<file path="config.mk">
export PLATFORM = ihp-sg13g2
export DESIGN_NAME = alu_cmd_sequencer_flat
export DESIGN_NICKNAME = d
export VERILOG_FILES = /design/src/rtl/alu_seq_pkg.sv /design/src/rtl/alu_cmd_sequencer_if.sv /design/src/rtl/alu_cmd_fifo.sv /design/src/rtl/alu_cmd_sequencer.sv /design/src/flat_wrapper.sv
export SDC_FILE = /design/constraint.sdc
export NUM_CORES = 1
export LEC_CHECK = 0
export BUFFER_PORTS_ARGS = -buffer_cell sg13g2_buf_2
export CAP_MARGIN = 30
export CORE_AREA = 20 20 167 134
export CTS_CLUSTER_DIAMETER = 60
export DETAILED_ROUTE_END_ITERATION = 8
export DIE_AREA = 0 0 187 154
export PLACE_DENSITY = 0.86
export SYNTH_ARGS = -nofsm -noshare
export SYNTH_HDL_FRONTEND = slang
export SYNTH_HIERARCHICAL = 1
export SYNTH_SLANG_ARGS = --single-unit
</file>
<file path="constraint.sdc">
create_clock -name clk -period 2.5 [get_ports clk]
set_input_delay 0.375 -clock clk [delete_from_list [all_inputs] [get_ports clk]]
set_output_delay 0.375 -clock clk [all_outputs]
set_load 0.01 [all_outputs]
</file>
<file path="src/rtl/alu_seq_pkg.sv">
// Shared definitions for the ALU command sequencer: opcodes, FSM encoding,
// and the packed command word stored in the queue.
package alu_seq_pkg;

    localparam logic [1:0] OP_ADD = 2'b00;
    localparam logic [1:0] OP_SUB = 2'b01;
    localparam logic [1:0] OP_MUL = 2'b10;
    localparam logic [1:0] OP_DIV = 2'b11;

    localparam int CMD_W = 18;

    typedef enum logic [1:0] {
        ST_IDLE  = 2'b00,
        ST_ISSUE = 2'b01,
        ST_WAIT  = 2'b10,
        ST_RESP  = 2'b11
    } seq_state_e;

    typedef struct packed {
        logic [1:0] op;
        logic [7:0] a;
        logic [7:0] b;
    } cmd_t;

    function automatic cmd_t make_cmd(input logic [1:0] op, input logic [7:0] a, input logic [7:0] b);
        cmd_t c;
        c.op = op;
        c.a  = a;
        c.b  = b;
        return c;
    endfunction

endpackage

</file>
<file path="src/rtl/alu_cmd_sequencer_if.sv">
// Command, ALU and response signals of the sequencer bundled as one interface;
// slave is the sequencer view, master the environment view.
interface alu_cmd_sequencer_if;

    logic       cmd_valid;
    logic       cmd_ready;
    logic [1:0] cmd_opcode;
    logic [7:0] cmd_a;
    logic [7:0] cmd_b;
    logic       alu_start;
    logic [1:0] alu_opcode;
    logic [7:0] alu_inbus_a;
    logic [7:0] alu_inbus_b;
    logic [7:0] alu_outbus;
    logic       alu_done;
    logic       rsp_valid;
    logic       rsp_ready;
    logic [7:0] rsp_data;
    logic [1:0] rsp_opcode;
    logic       rsp_timeout;
    logic       busy;

    modport slave (
        input  cmd_valid, cmd_opcode, cmd_a, cmd_b, alu_outbus, alu_done, rsp_ready,
        output cmd_ready, alu_start, alu_opcode, alu_inbus_a, alu_inbus_b,
               rsp_valid, rsp_data, rsp_opcode, rsp_timeout, busy
    );

    modport master (
        output cmd_valid, cmd_opcode, cmd_a, cmd_b, alu_outbus, alu_done, rsp_ready,
        input  cmd_ready, alu_start, alu_opcode, alu_inbus_a, alu_inbus_b,
               rsp_valid, rsp_data, rsp_opcode, rsp_timeout, busy
    );

endinterface

</file>
<file path="src/rtl/alu_cmd_fifo.sv">
// Synchronous command queue, DEPTH entries of CMD_W bits; head is visible on
// dout_o whenever the queue is non-empty.
module alu_cmd_fifo
    import alu_seq_pkg::*;
#(
    parameter int DEPTH = 4
) (
    input  logic                   clk,
    input  logic                   reset,
    input  logic                   push_i,
    input  logic [CMD_W-1:0]       din_i,
    input  logic                   pop_i,
    output logic [CMD_W-1:0]       dout_o,
    output logic                   full_o,
    output logic                   empty_o,
    output logic [$clog2(DEPTH):0] count_o
);

    localparam int PTR_W = $clog2(DEPTH);
    localparam int CNT_W = PTR_W + 1;

    logic [CMD_W-1:0] mem_q [DEPTH];
    logic [PTR_W-1:0] wr_ptr_q, wr_ptr_d;
    logic [PTR_W-1:0] rd_ptr_q, rd_ptr_d;
    logic [CNT_W-1:0] count_q, count_d;
    logic             do_push_s;
    logic             do_pop_s;

    assign full_o    = (count_q == CNT_W'(DEPTH));
    assign empty_o   = (count_q == {CNT_W{1'b0}});
    assign count_o   = count_q;
    assign dout_o    = mem_q[rd_ptr_q];
    assign do_push_s = push_i && !full_o;
    assign do_pop_s  = pop_i && !empty_o;

    // Next-state pointers and occupancy; power-of-two depth lets pointers wrap naturally.
    always_comb begin
        wr_ptr_d = wr_ptr_q;
        rd_ptr_d = rd_ptr_q;
        count_d  = count_q;
        if (do_push_s) begin
            wr_ptr_d = wr_ptr_q + {{(PTR_W-1){1'b0}}, 1'b1};
        end else begin
            wr_ptr_d = wr_ptr_q;
        end
        if (do_pop_s) begin
            rd_ptr_d = rd_ptr_q + {{(PTR_W-1){1'b0}}, 1'b1};
        end else begin
            rd_ptr_d = rd_ptr_q;
        end
        case ({do_push_s, do_pop_s})
            2'b10:   count_d = count_q + {{(CNT_W-1){1'b0}}, 1'b1};
            2'b01:   count_d = count_q - {{(CNT_W-1){1'b0}}, 1'b1};
            default: count_d = count_q;
        endcase
    end

    // Pointer and occupancy registers.
    always_ff @(posedge clk or posedge reset) begin
        if (reset) begin
            wr_ptr_q <= {PTR_W{1'b0}};
            rd_ptr_q <= {PTR_W{1'b0}};
            count_q  <= {CNT_W{1'b0}};
        end else begin
            wr_ptr_q <= wr_ptr_d;
            rd_ptr_q <= rd_ptr_d;
            count_q  <= count_d;
        end
    end

    // Storage array, written only on an accepted push.
    always_ff @(posedge clk) begin
        if (do_push_s) begin
            mem_q[wr_ptr_q] <= din_i;
        end
    end

endmodule

</file>
<file path="src/rtl/alu_cmd_sequencer.sv">
// Queues ALU commands, issues them one at a time to a multi-cycle ALU and
// returns each result (or a timeout abort) over a valid/ready response port.
module alu_cmd_sequencer
    import alu_seq_pkg::*;
#(
    parameter int FIFO_DEPTH = 4,
    parameter int TIMEOUT    = 64
) (
    input  logic                clk,
    input  logic                reset,
    alu_cmd_sequencer_if.slave  bus
);

    localparam int CNT_W = $clog2(TIMEOUT + 1);

    seq_state_e                  state_q;
    logic                        alu_start_q;
    logic [1:0]                  alu_opcode_q;
    logic [7:0]                  alu_a_q;
    logic [7:0]                  alu_b_q;
    logic [CNT_W-1:0]            wait_cnt_q;
    logic                        rsp_valid_q;
    logic [7:0]                  rsp_data_q;
    logic [1:0]                  rsp_opcode_q;
    logic                        rsp_timeout_q;

    logic                        fifo_push_s;
    logic                        fifo_pop_s;
    logic                        fifo_full_s;
    logic                        fifo_empty_s;
    logic [CMD_W-1:0]            fifo_dout_s;
    logic [$clog2(FIFO_DEPTH):0] fifo_count_s;
    cmd_t                        head_s;

    assign bus.cmd_ready = !fifo_full_s;
    assign fifo_push_s   = bus.cmd_valid && !fifo_full_s;
    assign fifo_pop_s    = (state_q == ST_IDLE) && !fifo_empty_s;
    assign head_s        = cmd_t'(fifo_dout_s);

    alu_cmd_fifo #(
        .DEPTH (FIFO_DEPTH)
    ) u_fifo (
        .clk     (clk),
        .reset   (reset),
        .push_i  (fifo_push_s),
        .din_i   (make_cmd(bus.cmd_opcode, bus.cmd_a, bus.cmd_b)),
        .pop_i   (fifo_pop_s),
        .dout_o  (fifo_dout_s),
        .full_o  (fifo_full_s),
        .empty_o (fifo_empty_s),
        .count_o (fifo_count_s)
    );

    // Issue/wait/respond controller; wait_cnt_q numbers the current WAIT cycle from 1,
    // so a done seen while it is 1 is the previous operation's stale level.
    always_ff @(posedge clk or posedge reset) begin
        if (reset) begin
            state_q       <= ST_IDLE;
            alu_start_q   <= 1'b0;
            alu_opcode_q  <= 2'b00;
            alu_a_q       <= 8'h00;
            alu_b_q       <= 8'h00;
            wait_cnt_q    <= {CNT_W{1'b0}};
            rsp_valid_q   <= 1'b0;
            rsp_data_q    <= 8'h00;
            rsp_opcode_q  <= 2'b00;
            rsp_timeout_q <= 1'b0;
        end else begin
            case (state_q)
                ST_IDLE: begin
                    if (!fifo_empty_s) begin
                        state_q      <= ST_ISSUE;
                        alu_start_q  <= 1'b1;
                        alu_opcode_q <= head_s.op;
                        alu_a_q      <= head_s.a;
                        alu_b_q      <= head_s.b;
                    end
                end
                ST_ISSUE: begin
                    state_q     <= ST_WAIT;
                    alu_start_q <= 1'b0;
                    wait_cnt_q  <= CNT_W'(1);
                end
                ST_WAIT: begin
                    if (bus.alu_done && (wait_cnt_q > CNT_W'(1))) begin
                        state_q       <= ST_RESP;
                        rsp_valid_q   <= 1'b1;
                        rsp_data_q    <= bus.alu_outbus;
                        rsp_opcode_q  <= alu_opcode_q;
                        rsp_timeout_q <= 1'b0;
                        wait_cnt_q    <= {CNT_W{1'b0}};
                    end else if (wait_cnt_q >= CNT_W'(TIMEOUT)) begin
                        state_q       <= ST_RESP;
                        rsp_valid_q   <= 1'b1;
                        rsp_data_q    <= 8'h00;
                        rsp_opcode_q  <= alu_opcode_q;
                        rsp_timeout_q <= 1'b1;
                        wait_cnt_q    <= {CNT_W{1'b0}};
                    end else begin
                        wait_cnt_q    <= wait_cnt_q + CNT_W'(1);
                    end
                end
                ST_RESP: begin
                    if (bus.rsp_ready) begin
                        state_q     <= ST_IDLE;
                        rsp_valid_q <= 1'b0;
                    end
                end
                default: begin
                    state_q     <= ST_IDLE;
                    alu_start_q <= 1'b0;
                    rsp_valid_q <= 1'b0;
                end
            endcase
        end
    end

    assign bus.alu_start   = alu_start_q;
    assign bus.alu_opcode  = alu_opcode_q;
    assign bus.alu_inbus_a = alu_a_q;
    assign bus.alu_inbus_b = alu_b_q;
    assign bus.rsp_valid   = rsp_valid_q;
    assign bus.rsp_data    = rsp_data_q;
    assign bus.rsp_opcode  = rsp_opcode_q;
    assign bus.rsp_timeout = rsp_timeout_q;
    assign bus.busy        = (state_q != ST_IDLE) || (fifo_count_s != '0);

endmodule
</file>
<file path="src/flat_wrapper.sv">
// flat-port wrapper written by rule: the top's interface ports become plain ports
module alu_cmd_sequencer_flat import alu_seq_pkg::*;
#(
    parameter int FIFO_DEPTH = 4,
    parameter int TIMEOUT    = 64
)
  (clk, reset, bus_cmd_valid, bus_cmd_opcode, bus_cmd_a, bus_cmd_b, bus_alu_outbus, bus_alu_done, bus_rsp_ready, bus_cmd_ready, bus_alu_start, bus_alu_opcode, bus_alu_inbus_a, bus_alu_inbus_b, bus_rsp_valid, bus_rsp_data, bus_rsp_opcode, bus_rsp_timeout, bus_busy);
  alu_cmd_sequencer_if bus_i ();
  input  logic clk;
  input  logic reset;
  input wire logic [$bits(bus_i.cmd_valid)-1:0] bus_cmd_valid;
  input wire logic [$bits(bus_i.cmd_opcode)-1:0] bus_cmd_opcode;
  input wire logic [$bits(bus_i.cmd_a)-1:0] bus_cmd_a;
  input wire logic [$bits(bus_i.cmd_b)-1:0] bus_cmd_b;
  input wire logic [$bits(bus_i.alu_outbus)-1:0] bus_alu_outbus;
  input wire logic [$bits(bus_i.alu_done)-1:0] bus_alu_done;
  input wire logic [$bits(bus_i.rsp_ready)-1:0] bus_rsp_ready;
  output wire logic [$bits(bus_i.cmd_ready)-1:0] bus_cmd_ready;
  output wire logic [$bits(bus_i.alu_start)-1:0] bus_alu_start;
  output wire logic [$bits(bus_i.alu_opcode)-1:0] bus_alu_opcode;
  output wire logic [$bits(bus_i.alu_inbus_a)-1:0] bus_alu_inbus_a;
  output wire logic [$bits(bus_i.alu_inbus_b)-1:0] bus_alu_inbus_b;
  output wire logic [$bits(bus_i.rsp_valid)-1:0] bus_rsp_valid;
  output wire logic [$bits(bus_i.rsp_data)-1:0] bus_rsp_data;
  output wire logic [$bits(bus_i.rsp_opcode)-1:0] bus_rsp_opcode;
  output wire logic [$bits(bus_i.rsp_timeout)-1:0] bus_rsp_timeout;
  output wire logic [$bits(bus_i.busy)-1:0] bus_busy;
  assign bus_i.cmd_valid = bus_cmd_valid;
  assign bus_i.cmd_opcode = bus_cmd_opcode;
  assign bus_i.cmd_a = bus_cmd_a;
  assign bus_i.cmd_b = bus_cmd_b;
  assign bus_i.alu_outbus = bus_alu_outbus;
  assign bus_i.alu_done = bus_alu_done;
  assign bus_i.rsp_ready = bus_rsp_ready;
  assign bus_cmd_ready = bus_i.cmd_ready;
  assign bus_alu_start = bus_i.alu_start;
  assign bus_alu_opcode = bus_i.alu_opcode;
  assign bus_alu_inbus_a = bus_i.alu_inbus_a;
  assign bus_alu_inbus_b = bus_i.alu_inbus_b;
  assign bus_rsp_valid = bus_i.rsp_valid;
  assign bus_rsp_data = bus_i.rsp_data;
  assign bus_rsp_opcode = bus_i.rsp_opcode;
  assign bus_rsp_timeout = bus_i.rsp_timeout;
  assign bus_busy = bus_i.busy;
  alu_cmd_sequencer #(.FIFO_DEPTH(FIFO_DEPTH), .TIMEOUT(TIMEOUT)) u_core (.clk(clk), .reset(reset), .bus(bus_i));
endmodule
</file>
==> results of run 1 <==
-- cell type report --
type	instances	area (um2)	share of cell area [%]
Clock inverter	9	49.0	0.398
Inverter	12	67.1	0.546
Sequential cell	119	5830	47.4
Tie cell	72	523	4.25
Timing Repair Buffer	92	784	6.38
Multi-Input combinational cell	220	3540	28.8
Clock buffer	49	1500	12.2
-- flip-flops by register name, summed over array words and instances, names as in the netlist --
| signal | cells |
|---|---|
| u_core/u_fifo/wr_ptr_q | 2 |
| u_core/bus.alu_inbus_b | 8 |
| u_core/u_fifo/count_o | 3 |
| u_core/bus.rsp_timeout | 1 |
| u_core/bus.alu_opcode | 2 |
| u_core/bus.alu_start | 1 |
| u_core/bus.rsp_opcode | 2 |
| u_core/wait_cnt_q | 7 |
| u_core/u_fifo/rd_ptr_q | 2 |
| u_core/u_fifo/mem_q | 72 |
| u_core/bus.rsp_data | 8 |
| u_core/bus.alu_inbus_a | 8 |
| u_core/bus.rsp_valid | 1 |
| u_core/state_q | 2 |
-- path summary, 6_finish.rpt --
path	from	end	slack, ns	depth (start not counted)
setup / recovery	u_core/u_fifo/count_o[2]	u_core/bus.alu_inbus_b[4]	0.79	6
hold / removal	bus_alu_outbus[2]	u_core/bus.rsp_data[2]	0.21	2
setup reg to reg	u_core/u_fifo/count_o[2]	u_core/bus.alu_inbus_b[4]	0.79	6
hold reg to reg	u_core/bus.alu_start	u_core/bus.alu_start	0.28	2
max in group asynchronous	reset	u_core/bus.alu_opcode[0]	1.56	5
min in group asynchronous	reset	u_core/bus.alu_start	0.37	2
-- placed cells by master (no fill, tap or decap), drive strengths merged --
master / netlist / layout
buf: 23 / 141
dfrbpq: 119 / 119
mux2: 93 / 93
tiehi: 1 / 72
inv: 12 / 21
mux4: 18 / 18
a21o: 14 / 14
nand2: 14 / 14
nor2b: 13 / 13
o21ai: 10 / 10
nand2b: 9 / 9
a21oi: 9 / 9
a221oi: 6 / 6
nand3: 6 / 6
nor2: 6 / 6
nor3: 4 / 4
xnor2: 4 / 4
xor2: 3 / 3
nand3b: 3 / 3
and4: 2 / 2
nor4: 2 / 2
and3: 1 / 1
a22oi: 1 / 1
or2: 1 / 1
nand4: 1 / 1
-- logic make-up after synthesis --
kind of cell | after synthesis
AOI/OAI and AO/OA | 40
xor gates and xnor gates | 7
buffers and inverters | 35
DFF | 119
muxes | 111
other | 1
and+or+nand+nor | 62
-- through the flow --
step | setup slack (ns) | area [um2] | hold WS, ns
3_5_place_dp | 0.769 | 10700 | 0.276
5_1_grt | 0.662 | 12300 | 0.180
2_1_floorplan | 1.07 | 10400 | 0.283
6_report | 0.792 | 12300 | 0.207
4_1_cts | 0.808 | 12300 | 0.185
3_3_place_gp | 0.823 | 10700 | 0.274
-- power by group --
group / total [mW] / internal (mW) / switching (mW)
clock network: 2.65 / 1.90 / 0.748
logic: 2.05 / 1.25 / 0.797
registers: 4.25 / 3.86 / 0.391
-- critical path: stages (launching register included) --
cell	delay (ns)
dfrbpq_1	0.18
buf_1	0.17
nor3_1	0.14
nor3_1	0.32
buf_1	0.25
buf_1	0.30
mux2_1	0.23
-- routing by layer --
metal	track usage [%]	share of wire [%]	up-vias
Metal1	-	-	1787
Metal3	12.0	42	80
Metal4	0	2.5	0
Metal5	0	0	-
Metal2	20.6	55	1607
-- cells in the mapped netlist (2+ instances only) --
cell type	n
nand3b_1	3
buf_4	2
nand2b_1	8
nand3_1	6
nand2_1	12
o21ai_1	10
mux2_2	8
a21oi_1	8
nor2_2	2
xnor2_1	4
dfrbpq_1	119
mux4_1	18
xor2_1	3
a221oi_1	6
nor2b_1	12
and4_2	2
mux2_1	85
nand2_2	2
buf_2	4
nor3_1	4
buf_16	3
a21o_1	14
inv_1	11
nor2_1	4
buf_1	4
buf_8	10
==> results.sh, run 1 <==
export IMPL_syn2layout_area_growth_pct=24.1
export IMPL_path_clk_slew_ns=0.02
export IMPL_synth_top_area_share_pct=58.8
export IMPL_root_buffer="buf_8"
export IMPL_grt_usage_pct=7.93
export IMPL_dieArea_um2=28800
export IMPL_grt_pass1_wl_um=25700
export IMPL_drv_fanout=1
export IMPL_clkSinkCount=119
export IMPL_p_leak_nw=351
export IMPL_worst_pin_slew_ns=0.436
export IMPL_drive_above_1_share_pct=23.0
export IMPL_nNetsFinal=597
export IMPL_min_period_over_period_pct=68.3
export IMPL_crit_arrival_ns=1.95
export IMPL_synth_seq_cells=119
export IMPL_grt_pass1_vias=3651
export IMPL_numPortBuffers=63
export IMPL_wl_metal2_um=9300
export IMPL_synth_xor_area_share_pct=1.03
export IMPL_final_util_pct=76.6
export IMPL_postRouteWirelength_um=16800
export IMPL_synth_area_per_cell_um2=26.4
export IMPL_cts_resized=0
export IMPL_violations="fanout limit"
export IMPL_core_um2=16000
export IMPL_io_pins=64
export IMPL_start_util_pct=61.7
export IMPL_n_antenna_cell=0
export IMPL_period_needed_ns=1.71
export IMPL_crit_type="reg -> reg"
export IMPL_post_drt_wl_per_cell_um=29.4
export IMPL_drtAntennaViolNets=0
export IMPL_p_per_area_nw_per_um2=728
export IMPL_crit_path_end_kind="flop"
export IMPL_synthCells=375
export IMPL_worstPathRequired_ns=2.74
export IMPL_num_vias=3474
export IMPL_synth_compound_area_share_pct=4.58
export IMPL_drv_slew=0
export IMPL_vias_per_cell=6.06
export IMPL_yosysWarnings=5
export IMPL_cap_viol_max_count=0
export IMPL_wl_metal4_um=415
export IMPL_cts_setup_buffers=0
export IMPL_cts_max_level=5
export IMPL_dp_hpwl_um=11600
export IMPL_rsz0062_at_grt="false"
export IMPL_status="complete, but fails checks"
export IMPL_final_hold_violation_count=0
export IMPL_cts_tree="done"
export IMPL_total_power_mw=8.95
export IMPL_hold_buffers=0
export IMPL_tap_cells=0
export IMPL_first_pass_iters=4
export IMPL_ys_types=37
export IMPL_grt_start_max_net_pins=17
export IMPL_hold_path_class="in -> reg"
export IMPL_syn_cell_area_um2=9910
export IMPL_worstSetupStartpointType="flop"
export IMPL_peakVddDrop_mv=5.08
export IMPL_setup_viol=0
export IMPL_fill_cells=567
export IMPL_synth_comb_area_leader="multiplexers"
export IMPL_crit_path_max_fanout=8
export IMPL_stdcell_count=573
export IMPL_yosys_area_share_simple_pct=6.01
export IMPL_antenna_found_initial=0
export IMPL_first_iter_violations=253
export IMPL_synth_top_area_cell="dfrbpq_1"
export IMPL_maxSlewHeadroom_pct=82.6
export IMPL_skew_ns=0.00335
export IMPL_placedCellCount=515
export IMPL_setup_tns_final_ns=0
export IMPL_numCtsBuffers=49
export IMPL_ys_flop_type="dfrbpq_1"
export IMPL_fmax_mhz=585
export IMPL_muxShareOfSynthArea_pct=24.1
export IMPL_clock_path_buffers=3
export IMPL_clkLatencyLatePin_ns=0.36
export IMPL_synth_area_top_cells="dfrbpq_1 (59%), mux2_1 (16%), mux4_1 (6.9%), buf_8 (2.4%), a21o_1 (1.8%)"
export IMPL_metal3WireLength_um=7130
export IMPL_drc_errors=0
export IMPL_die_w_um=187
export IMPL_routabilityCongestion=0.495
export IMPL_synth_seq_area_share_pct=58.8
export IMPL_die_y_um=154
export IMPL_core_rowCount=29
export IMPL_grt_overflow=0
(Power assumes the default switching activity.)
==> inputs of run 2 (changes only) <==
- ABC_AREA: not set -> 1
- CORE_AREA: 20 20 167 134 -> 20 20 173 138
- DIE_AREA: 0 0 187 154 -> 0 0 193 158
- PLACE_DENSITY: 0.86 -> 0.81
- clock period: 2.5 -> 1.65 ns (I/O delays scaled with it)
==> run 2 against run 1 <==
Against the previous run:
- the flow still finishes with violations (fanout limit)
- critical path depth up 4
- via count increased by 31%
- register-to-register slack worse by 0.63 ns
- fmax rose by 15%
- area after synthesis is 0.71% higher
- cell area rose by 1.3%
- non-clock buffer count up 25
- synthesized cell count grew 49%
- setup slack worse by 0.63 ns
- clock-buffer cell count did not move
- clock power is 52% higher
- sequential cell count is the same
==> results.sh, run 2 <==
export IMPL_start_util_pct=57.7
export IMPL_placedCellCount=716
export IMPL_crit_arrival_ns=1.71
export IMPL_nNetsFinal=798
export IMPL_clkLatencyLatePin_ns=0.36
export IMPL_drtAntennaViolNets=0
export IMPL_syn_cell_area_um2=9980
export IMPL_worstSetupStartpointType="flop"
export IMPL_pwr_share_seq_pct=47.7
export IMPL_grt_start_max_net_pins=17
export IMPL_mostFrequentLayoutCell="nand2_1"
export IMPL_worstPathRequired_ns=1.88
export IMPL_switching_share_pct=25.9
export IMPL_final_seq_area_um2=5830
export IMPL_post_drt_wl_per_cell_um=25.3
export IMPL_syn2layout_area_growth_pct=24.8
export IMPL_status="complete, but fails checks"
export IMPL_multi_input_area_um2=3270
export IMPL_synthCells=557
export IMPL_core_um2=17300
export IMPL_die_y_um=158
export IMPL_clock_path_buffers=3
export IMPL_drc_errors=0
export IMPL_n_antenna_cell=0
export IMPL_synthTopCellsByCount="nand2_1 (138), dfrbpq_1 (119), o21ai_1 (90)"
export IMPL_path_clk_slew_ns=0.02
export IMPL_skew_ns=0.00348
export IMPL_synth_top_area_share_pct=58.4
export IMPL_synth_area_top_cells="dfrbpq_1 (58%), nand2_1 (10%), o21ai_1 (8.2%), a21oi_1 (3.6%), mux2_1 (3.5%)"
export IMPL_postRouteWirelength_um=19500
export IMPL_ys_flop_type="dfrbpq_1"
export IMPL_routabilityCongestion=0.481
export IMPL_synth_seq_area_share_pct=58.4
export IMPL_first_iter_violations=237
export IMPL_tap_cells=0
export IMPL_violations="fanout limit"
export IMPL_final_hold_violation_count=0
export IMPL_fill_cells=728
export IMPL_clock_power_share_pct=30.3
export IMPL_synth_seq_cells=119
export IMPL_metal3WireLength_um=8210
export IMPL_setup_tns_final_ns=0
export IMPL_worst_hold_slack_ns=0.0610
export IMPL_ys_types=28
export IMPL_grt_pass1_vias=4585
export IMPL_wl_metal4_um=830
export IMPL_regMostFlops="u_core/u_fifo/mem_q"
export IMPL_wl_metal2_um=10500
export IMPL_min_period_over_period_pct=89.9
export IMPL_layout_common_cells="nand2_1 (138), dfrbpq_1 (119), o21ai_1 (90)"
export IMPL_synth_area_per_cell_um2=17.9
export IMPL_numPortBuffers=63
export IMPL_p_leak_nw=407
export IMPL_hold_path_class="in -> reg"
export IMPL_pre_cts_ws_ns=0.230
export IMPL_cap_viol_max_count=0
export IMPL_io_pins=64
export IMPL_core_rowCount=30
export IMPL_root_buffer="buf_8"
export IMPL_internal_power_mw=9.83
export IMPL_synth_top_area_cell="dfrbpq_1"
export IMPL_drv_fanout=1
export IMPL_period_needed_ns=1.48
export IMPL_stdcell_count=774
export IMPL_p_comb_share_pct=22.1
export IMPL_antenna_found_initial=0
export IMPL_switchingPower_mw=3.44
export IMPL_peakVddDrop_mv=14.7
export IMPL_numCtsBuffers=49
export IMPL_worst_slack_ns=0.166
export IMPL_fmax_mhz=674
export IMPL_crit_type="reg -> reg"
export IMPL_first_pass_iters=5
export IMPL_setup_viol=0
export IMPL_grt_pass1_wl_um=30400
export IMPL_vias_per_cell=5.86
export IMPL_grt_usage_pct=8.82
export IMPL_yosysWarnings=5
export IMPL_cts_tree="done"
export IMPL_worst_pin_slew_ns=0.270
export IMPL_p_per_area_nw_per_um2=1070
export IMPL_die_w_um=193
export IMPL_maxSlewHeadroom_pct=89.2
export IMPL_num_vias=4536
export IMPL_dp_hpwl_um=13900
export IMPL_post_synth_top_count_cell="nand2_1"
export IMPL_crit_path_max_fanout=8
export IMPL_drv_slew=0
export IMPL_dieArea_um2=30500
export IMPL_drive_above_1_share_pct=18.1
export IMPL_largest_register_ffs=72
export IMPL_clkSinkCount=119
export IMPL_rsz0062_at_grt="false"
export IMPL_grt_overflow=0
export IMPL_cts_max_level=5
export IMPL_crit_path_end_kind="flop"
run 2: cell types whose count changed after synthesis, sizes merged, moves of 18 or more:
| cell | before | now |
|---|---|---|
| a21oi | 9 | 41 |
| inv | 12 | 52 |
| mux2 | 93 | 19 |
| mux4 | 18 | 0 |
| nand2 | 14 | 146 |
| o21ai | 10 | 90 |
run 2: cell type report:
class | count | area share, %
Sequential cell | 119 | 46.8
Multi-Input combinational cell | 356 | 26.2
Clock buffer | 49 | 12.1
Timing Repair Buffer | 117 | 7.94
Tie cell | 72 | 4.20
Inverter | 52 | 2.33
Clock inverter | 9 | 0.393
run 2: final timing paths:
kind	start	to	slack (ns)	cells past startpoint
max in group asynchronous	reset	u_core/bus.rsp_data[4]	0.96	4
worst min-delay path	bus_alu_outbus[1]	u_core/bus.rsp_data[1]	0.06	3
worst max register to register	u_core/u_fifo/count_o[0]	u_core/u_fifo/mem_q[0][10]	0.17	10
worst min register to register	u_core/u_fifo/mem_q[2][12]	u_core/u_fifo/mem_q[2][12]	0.29	2
min in group asynchronous	reset	u_core/wait_cnt_q[5]	0.24	2
worst max-delay path	u_core/u_fifo/count_o[0]	u_core/u_fifo/mem_q[0][10]	0.17	10
run 2: critical path, cell delays in order, from the launching register on:
cell	delay, ns
dfrbpq_1	0.23
nor2_2	0.11
nand2_2	0.06
inv_1	0.05
nor2b_1	0.10
inv_1	0.06
a21oi_2	0.09
nand3_1	0.16
buf_1	0.18
buf_1	0.18
o21ai_1	0.12
run 2: per-layer routing:
metal	up-vias	GRT usage [%]	part of all wire, %
Metal1	2299	-	-
Metal4	4	0.271	4.2
Metal2	2072	22.8	54
Metal5	-	0	0.13
Metal3	161	13.4	42
run 2: per-stage QoR:
step | util, % | area [um2] | total power [mW]
floorplan | - | 10500 | 8.35
CTS | 71.9 | 12500 | 13.3
detailed placement | 63.0 | 10900 | 9.18
global route | 71.9 | 12500 | 13.9
global placement | 63.0 | 10900 | 8.97
finish | 71.9 | 12500 | 13.3
run 2: what timing repair did:
item	4_1_cts	5_1_grt
gates resized for setup	0	1
hold buffers	0	0
setup buffers	0	0
setup endpoints to repair	0	2
run 2: power by group through the flow:
stage / logic (mW) / clock network (mW) / registers (mW)
after floorplan: 2.15 / 0 / 6.20
after global placement: 2.70 / 0 / 6.28
after detailed placement: 2.85 / 0 / 6.33
after CTS: 2.92 / 4.02 / 6.32
after global routing: 3.26 / 4.18 / 6.42
final: 2.93 / 4.02 / 6.32
run 2: kinds of logic after synthesis:
family          synth area share [%]
mux                             3.45
xor+xnor                        1.16
simple gates                    14.1
compound gates                  14.0
other cells                   0.0727
buf+inv                         8.76
flops                           58.4
